## src/rtl/mc_ctr_pkg.sv

```systemverilog
// mc_ctr_pkg: shared state/class enums, MIPS opcode/funct constants and control encodings for mc_ctr
package mc_ctr_pkg;

    typedef enum logic [2:0] {S_IF, S_ID, S_EXE, S_MEM, S_WB, S_HALT} state_t;

    typedef enum logic [3:0] {
        C_ADDU, C_SUBU, C_ORI, C_LW, C_SW, C_BEQ, C_LUI, C_J, C_JAL, C_ILL
    } cls_t;

    localparam logic [5:0] OP_RTYPE = 6'h00;
    localparam logic [5:0] OP_J     = 6'h02;
    localparam logic [5:0] OP_JAL   = 6'h03;
    localparam logic [5:0] OP_BEQ   = 6'h04;
    localparam logic [5:0] OP_ORI   = 6'h0d;
    localparam logic [5:0] OP_LUI   = 6'h0f;
    localparam logic [5:0] OP_LW    = 6'h23;
    localparam logic [5:0] OP_SW    = 6'h2b;
    localparam logic [5:0] FN_ADDU  = 6'h21;
    localparam logic [5:0] FN_SUBU  = 6'h23;

    localparam logic [1:0] ALU_ADD = 2'd0;
    localparam logic [1:0] ALU_SUB = 2'd1;
    localparam logic [1:0] ALU_OR  = 2'd2;
    localparam logic [1:0] ALU_LUI = 2'd3;

    localparam logic [1:0] NPC_PC4 = 2'd0;
    localparam logic [1:0] NPC_BR  = 2'd1;
    localparam logic [1:0] NPC_J   = 2'd2;

    localparam logic [1:0] DST_RT = 2'd0;
    localparam logic [1:0] DST_RD = 2'd1;
    localparam logic [1:0] DST_31 = 2'd2;

    localparam logic [1:0] M2R_ALU = 2'd0;
    localparam logic [1:0] M2R_MEM = 2'd1;
    localparam logic [1:0] M2R_PC4 = 2'd2;

    typedef struct packed {
        logic       pcwr;
        logic       irwr;
        logic [1:0] npc_sel;
        logic       regwr;
        logic [1:0] regdst;
        logic [1:0] memtoreg;
        logic       extop;
        logic       alusrc;
        logic [1:0] alu;
        logic       memrd;
        logic       memwr;
        logic       iord;
    } ctl_t;

endpackage

```

## src/rtl/mc_ctr_dec.sv

```systemverilog
// mc_ctr_dec: combinational opcode/funct to instruction-class decoder
module mc_ctr_dec
    import mc_ctr_pkg::*;
(
    input  logic [5:0] opcode,
    input  logic [5:0] funct,
    output cls_t       cls
);

    always_comb begin
        cls = C_ILL;
        case (opcode)
            OP_RTYPE: cls = funct == FN_ADDU ? C_ADDU : funct == FN_SUBU ? C_SUBU : C_ILL;
            OP_ORI:   cls = C_ORI;
            OP_LW:    cls = C_LW;
            OP_SW:    cls = C_SW;
            OP_BEQ:   cls = C_BEQ;
            OP_LUI:   cls = C_LUI;
            OP_J:     cls = C_J;
            OP_JAL:   cls = C_JAL;
            default:  cls = C_ILL;
        endcase
    end

endmodule

```

## src/rtl/mc_ctr.sv

```systemverilog
// mc_ctr: multi-cycle MIPS control FSM with memory-ready handshake, timeout and illegal-opcode traps.
// Define MC_CTR_PERF_EN to add the cyc_cnt/ins_cnt performance counters.
module mc_ctr
    import mc_ctr_pkg::*;
#(
    parameter int ALUCTR_W = 2,
    parameter int MEM_WAIT = 1,
    parameter int TIMEOUT  = 16
) (
    input  logic                clk,
    input  logic                reset,
    input  logic [5:0]          opcode,
    input  logic [5:0]          funct,
    input  logic                zero,
    input  logic                mem_ready,
    output logic                pcwr,
    output logic                irwr,
    output logic [1:0]          npc_sel,
    output logic                regwr,
    output logic [1:0]          regdst,
    output logic [1:0]          memtoreg,
    output logic                extop,
    output logic                alusrc,
    output logic [ALUCTR_W-1:0] aluctr,
    output logic                memrd,
    output logic                memwr,
    output logic                iord,
    output logic                err_ill,
`ifdef MC_CTR_PERF_EN
    output logic [31:0]         cyc_cnt,
    output logic [31:0]         ins_cnt,
`endif
    output logic                err_tmo
);

    localparam int TW = $clog2(TIMEOUT + 2);

    state_t        state, state_n;
    cls_t          cls_q, cls_d;
    ctl_t          ctl;
    logic [TW-1:0] tmo_cnt;
    logic          mem_ok, waiting, tmo_hit;

    mc_ctr_dec u_dec (.opcode(opcode), .funct(funct), .cls(cls_d));

    assign mem_ok  = MEM_WAIT == 0 || mem_ready;
    assign waiting = (state == S_IF || state == S_MEM) && !mem_ok;
    // mem_ready on the limit cycle wins because waiting is already false then
    assign tmo_hit = TIMEOUT != 0 && waiting && (32'(tmo_cnt) + 1 == TIMEOUT);

    always_ff @(posedge clk or posedge reset) begin
        if (reset) begin
            state   <= S_IF;
            cls_q   <= C_ADDU;
            tmo_cnt <= '0;
            err_ill <= 1'b0;
            err_tmo <= 1'b0;
        end else begin
            state   <= state_n;
            if (state == S_ID)
                cls_q <= cls_d;
            tmo_cnt <= state_n != state ? '0 : (waiting && TIMEOUT != 0) ? tmo_cnt + 1'b1 : tmo_cnt;
            err_ill <= err_ill | (state == S_ID && cls_d == C_ILL);
            err_tmo <= err_tmo | tmo_hit;
        end
    end

    always_comb begin
        state_n = state;
        ctl     = '0;
        case (state)
            S_IF: begin
                ctl.memrd = 1'b1;
                if (mem_ok) begin
                    ctl.irwr    = 1'b1;
                    ctl.pcwr    = 1'b1;
                    ctl.npc_sel = NPC_PC4;
                    state_n     = S_ID;
                end else if (tmo_hit) begin
                    state_n = S_HALT;
                end
            end
            // jumps resolve here from the live decode, before the class register updates
            S_ID: begin
                case (cls_d)
                    C_J, C_JAL: begin
                        ctl.pcwr    = 1'b1;
                        ctl.npc_sel = NPC_J;
                        state_n     = S_IF;
                        if (cls_d == C_JAL) begin
                            ctl.regwr    = 1'b1;
                            ctl.regdst   = DST_31;
                            ctl.memtoreg = M2R_PC4;
                        end
                    end
                    C_ILL:   state_n = S_HALT;
                    default: state_n = S_EXE;
                endcase
            end
            S_EXE: begin
                ctl.alusrc = cls_q inside {C_ORI, C_LUI, C_LW, C_SW};
                ctl.extop  = cls_q inside {C_LW, C_SW};
                ctl.alu    = cls_q inside {C_SUBU, C_BEQ} ? ALU_SUB :
                             cls_q == C_ORI ? ALU_OR : cls_q == C_LUI ? ALU_LUI : ALU_ADD;
                if (cls_q == C_BEQ) begin
                    ctl.npc_sel = NPC_BR;
                    ctl.pcwr    = zero;
                end
                state_n = cls_q == C_BEQ ? S_IF : cls_q inside {C_LW, C_SW} ? S_MEM : S_WB;
            end
            S_MEM: begin
                ctl.iord  = 1'b1;
                ctl.memrd = cls_q == C_LW;
                ctl.memwr = cls_q == C_SW;
                if (mem_ok)
                    state_n = cls_q == C_LW ? S_WB : S_IF;
                else if (tmo_hit)
                    state_n = S_HALT;
            end
            S_WB: begin
                ctl.regwr    = 1'b1;
                ctl.regdst   = cls_q inside {C_ADDU, C_SUBU} ? DST_RD : DST_RT;
                ctl.memtoreg = cls_q == C_LW ? M2R_MEM : M2R_ALU;
                state_n      = S_IF;
            end
            default: state_n = S_HALT;
        endcase
        if (reset)
            ctl = '0;
    end

    assign pcwr     = ctl.pcwr;
    assign irwr     = ctl.irwr;
    assign npc_sel  = ctl.npc_sel;
    assign regwr    = ctl.regwr;
    assign regdst   = ctl.regdst;
    assign memtoreg = ctl.memtoreg;
    assign extop    = ctl.extop;
    assign alusrc   = ctl.alusrc;
    assign aluctr   = ALUCTR_W'(ctl.alu);
    assign memrd    = ctl.memrd;
    assign memwr    = ctl.memwr;
    assign iord     = ctl.iord;

`ifdef MC_CTR_PERF_EN
    always_ff @(posedge clk or posedge reset) begin
        if (reset) begin
            cyc_cnt <= '0;
            ins_cnt <= '0;
        end else begin
            if (state != S_HALT)
                cyc_cnt <= cyc_cnt + 32'd1;
            if (state_n == S_IF && state != S_IF)
                ins_cnt <= ins_cnt + 32'd1;
        end
    end
`endif

endmodule
```

## config.mk

```make
export PLATFORM = ihp-sg13g2
export DESIGN_NAME = mc_ctr
export DESIGN_NICKNAME = d
export VERILOG_FILES = /design/src/rtl/mc_ctr_pkg.sv /design/src/rtl/mc_ctr_dec.sv /design/src/rtl/mc_ctr.sv
export SDC_FILE = /design/constraint.sdc
export NUM_CORES = 1
export LEC_CHECK = 0
export BUFFER_PORTS_ARGS = -buffer_cell sg13g2_buf_2
export CORE_UTILIZATION = 50
export CTS_CLUSTER_DIAMETER = 100
export DETAILED_ROUTE_END_ITERATION = 12
export HOLD_SLACK_MARGIN = 0.06
export MAX_ROUTING_LAYER = Metal4
export PLACE_DENSITY = 0.74
export SYNTH_ARGS = -nofsm -noshare
export SYNTH_HDL_FRONTEND = slang
export SYNTH_SLANG_ARGS = --single-unit
```

## constraint.sdc

```tcl
create_clock -name clk -period 1.4 [get_ports clk]
set_input_delay 0.14 -clock clk [delete_from_list [all_inputs] [get_ports clk]]
set_output_delay 0.14 -clock clk [all_outputs]
set_load 0.05 [all_outputs]
```

# Word level (Yosys, flattened, before mapping)

Cells that the tools add are included.

Add/sub/neg operators: 2
Eq/ne operators: 24
Mux-type cells: 32
Bitwise logic cells: 2
Reductions and logical operators: 14

Operators with widths:

| operator              | count |
|---|---|
| $pmux W4 S8           | 1 |
| $eq A6 B6 Y1 const B  | 4 |
| $mux W3               | 6 |
| $eq A4 B3 Y1 const B  | 4 |
| $mux W16              | 1 |
| $mux W4               | 4 |
| $mux W5               | 3 |
| $pmux W3 S5           | 1 |
| $eq A6 B2 Y1 const B  | 2 |
| $eq A6 B4 Y1 const B  | 2 |
| $pmux W5 S2           | 1 |
| $eq A4 B2 Y1 const B  | 2 |
| $eq A4 B4 Y1 const B  | 2 |
| $mux W2               | 4 |
| $reduce_bool A2 Y1    | 4 |
| $mux W7               | 1 |
| $add A5 B1 Y6 const B | 1 |
| $eq A3 B2 Y1 const B  | 2 |
| $eq A6 B3 Y1 const B  | 1 |
| $eq A6 B5 Y1 const B  | 1 |
| $logic_not A6 Y1      | 1 |
| $mux W1               | 6 |
| $pmux W2 S3           | 1 |
| $pmux W3 S2           | 1 |
| other kinds (15)      | 18 |

Flip-flop bits (word level): 14
Bits of input ports: 16
Logic and storage cells: 79

# Depth between registers and ports, before layout

Word-level depth: 10
Depth in mapped cells: 6
Mapped depth without buffers: 5

# Hierarchy

Synthesis repeated with hierarchy kept, for this count alone.

Cells, all modules: 158
Area, all modules: 2142.7 sq um

By module, submodules not included:

| module     | times used | cells an instance | area an instance (sq um) |
|---|---|---|---|
| mc_ctr     | 1          | 123               | 1796.2 |
| mc_ctr_dec | 1          | 35                | 346.5 |

# Worst setup path after synthesis

No wires, ideal clock.

Path type: register to output
Start point: register state[2]
End point: output regwr
Arrival time: 1.647 ns
Data required time: 1.260 ns
Slack: -0.387 ns
Stages on the path, launching flop included: 6
Path through: dfrbpq_1 -> nor2_1 -> nand2_2 -> nor3_1 -> and2_1 -> nand2b_1

Cells in the longest elaborated chain, start to end: 3
Elaborated cells on any way between the ends: 4
Those cells by class: eq/ne (2); mux (2)

Ends and longest elaborated chain:

| item                                                | RTL line      | source |
|---|---|---|
| from (decl)                                         | mc_ctr.sv:38  | `state_t state, state_n;` |
| from (signal assigned)                              | mc_ctr.sv:59  | `state <= state_n;` |
| $eq A3 B3 Y1 / $eq A3 B1 Y1 (equally long branches) | mc_ctr.sv:71  | `case (state)` |
| $pmux W5 S2 (*)                                     | mc_ctr.sv:71  |  |
| $mux W16 (*)                                        | mc_ctr.sv:128 | `if (reset)` |
| to (decl)                                           | mc_ctr.sv:19  | `output logic regwr,` |

Every way passes the cells marked *; elsewhere a longest branch is shown, timed or not.

# Worst setup path after layout

Ends and elaborated chain as after synthesis.

==> results_dict.tcl <==
set metrics [dict create \
    status "finished clean" \
    setup_viol_count_final 0 \
    vias 1281 \
    vias_per_cell 6.41 \
    final_cell_mix "buf_2 (38), nor2_1 (16), inv_1 (15)" \
    max_cap_violations 0 \
    ctsHtreeMaxLevel 1 \
    path_class "flop to primary output" \
    synth_cell_types 28 \
    yosys.area.top_type "dfrbpq_1" \
    io_buffers 33 \
    required_ns 1.26 \
    grt_max_degree 9 \
    fillCellCount 222 \
    grt.overflow.total 0 \
    final_cells 200 \
    start_kind "flop" \
    power_leakage_nw 94.1 \
    fp.dieArea_um2 9720 \
    n_antenna_cell 0 \
    cts_tree "done" \
    finish.utilization_pct 64.2 \
    ios 34 \
    die_width_um 98.6 \
    power.density_nw_per_um2 532 \
    antenna_left 0 \
    drtPass1Iterations 4 \
    post-place-ws_ns 0.166 \
    clk-insertion-delay-late_ns 0.18 \
    nets 218 \
    grt_pass1_vias 1228 \
    synth_seq_area_share_pct 33.9 \
    synth_warnings 1 \
    synth_seq_cells 14 \
    route.metal3.wl_um 1730 \
    syn-num-nets 170 \
    crit_path_top_delay_cell "dfrbpq_2" \
    syn-cell-area_um2 2020 \
    worstPathArrival_ns 1.19 \
    irDropWorstVdd_mv 2.69 \
    critPathTopFamily "simple AND/OR/NAND/NOR gates" \
    core_area_um2 3800 \
    fp.dieH_um 98.6 \
    final_common_cell "buf_2" \
    hp-class "input port to flop" \
    fin_skew_ns 0.0139 \
    drive_above_1_share_pct 27.5 \
    period_share_pct 95.2 \
    worstSetupEndpointType "primary output" \
    critPathBufInv 1 \
    wl_um 4710 \
    numCtsBuffers 3 \
    setup_tns_ns 0 \
    grt.total_usage_pct 9.71 \
    netlist_top_cells_area "dfrbpq_1 (34%), nor2_1 (5.7%), nor3_1 (5.4%), o21ai_1 (5.4%), a21oi_1 (4.0%)" \
    setup_ws_ns 0.0674 \
    cp_max_fo 8 \
    path_clk_slew_ns 0.09 \
    slew_headroom_pct 85.1 \
    wl_metal4_um 319 \
    drtIter0Drc 96 \
    gp_congestion 0.657 \
    start_util_pct 53.1 \
    clockBufferDepth 2 \
    syn_avg_cell_area_um2 13.1 \
    placed_cells 192 \
    ctsHoldBuffers 0 \
    yosysTopAreaCellShare_pct 33.9 \
    grt_pass1_wl_um 7560 \
    crit_path_cell_trace "nor2_1, nand2_2, nor3_2, and2_2, nand2b_1, buf_2" \
    root_buffer "buf_2" \
    clock_sinks 14 \
    p_total_mw 1.30 \
    finalCriticalPeriod_ns 1.33 \
    worst_pin_slew_ns 0.374 \
    fp-row-count 16 \
    hold_viol_final 0 \
    drc_errors 0 \
    nWellTaps 0 \
    fmax_mhz 750 \
    antenna_found_initial 0 \
    maxSlewViolCount 0 \
    metal2_length_um 2660 \
    hpwl_um 3810 \
    drv_fanout 0 \
    synthCells 154 \
    slowest_delay_ns 0.25 \
    area_growth_pct 20.7 \
    wl_per_cell_um 23.6 \
]
-- state kept, by name, summed over array words and instances (netlist names) --
signal	flops
tmo_cnt	5
err_tmo	1
cls_q	4
state	3
err_ill	1
-- repair_timing --
item	CTS	global route
setup buffers	0	5
pin swaps	0	2
endpoints found under the setup margin	4	5
resized for setup	2	7
-- worst paths after layout --
kind	end	cells past startpoint	start	slack [ns]
max reg2reg	tmo_cnt[4]	6	state[0]	0.24
max	regwr	6	state[2]	0.07
min reg2reg	err_tmo	1	err_tmo	0.29
min	cls_q[1]	4	opcode[4]	0.22
max in group asynchronous	tmo_cnt[4]	4	reset	0.70
min in group asynchronous	state[1]	3	reset	0.43
-- final cells by class --
class                   count  area [µm²]  area share (%)
multi-input cells         118        1210            49.4
repair buffers             50         434            17.8
flip-flops and latches     14         691            28.3
inverters                  15        81.6            3.35
clock buffers               3        27.2            1.12
-- through the flow --
stage	hold WS (ns)	cell area, µm²
3_5_place_dp	0.276	2340
6_report	0.221	2440
3_3_place_gp	0.277	2340
5_1_grt	0.233	2440
2_1_floorplan	0.286	2050
4_1_cts	0.214	2380
-- routing by layer --
layer	GRT usage [%]	vias to the layer above	part of all wire, %
Metal1	-	641	-
Metal3	8.32	68	37
Metal5	-	-	0
Metal2	20.5	572	57
Metal4	0.773	0	6.8
-- cell usage after synthesis --
library cell  number
or4_1              1
a22oi_1            5
nand4_1            7
nor2b_1            8
and2_1             4
o21ai_1           12
nand2_2            1
a21oi_1            9
a221oi_1           3
nand2_1            6
nor4_2             1
xor2_1             3
or2_1              5
xnor2_1            2
nor3_2             1
buf_1              3
nor4_1             4
a21o_1             2
nor3_1            12
nand3_1            6
nor2_1            16
inv_1             15
nor2b_2            1
buf_8              3
and4_1             2
dfrbpq_1          14
buf_2              1
nand2b_1           7
-- where the power goes --
part	internal, mW	switching, mW
combinational	0.170	0.284
sequential	0.631	0.0850
clock	0.0434	0.0839
total	0.845	0.453
-- worst min-delay path, stage by stage --
cell	delay, ns
buf_2	0.08
nor2_1	0.06
a22oi_1	0.06
inv_1	0.03
-- cells by family (layout without fill, tap and decap cells) --
family | Yosys count | count (layout) | share of synthesized area [%]
simple gates | 82 | 82 | 37.9
compound gates | 31 | 31 | 15.5
buf+inv | 22 | 68 | 9.07
flops | 14 | 14 | 33.9
xor+xnor | 5 | 5 | 3.59
(Power assumes the default switching activity.)
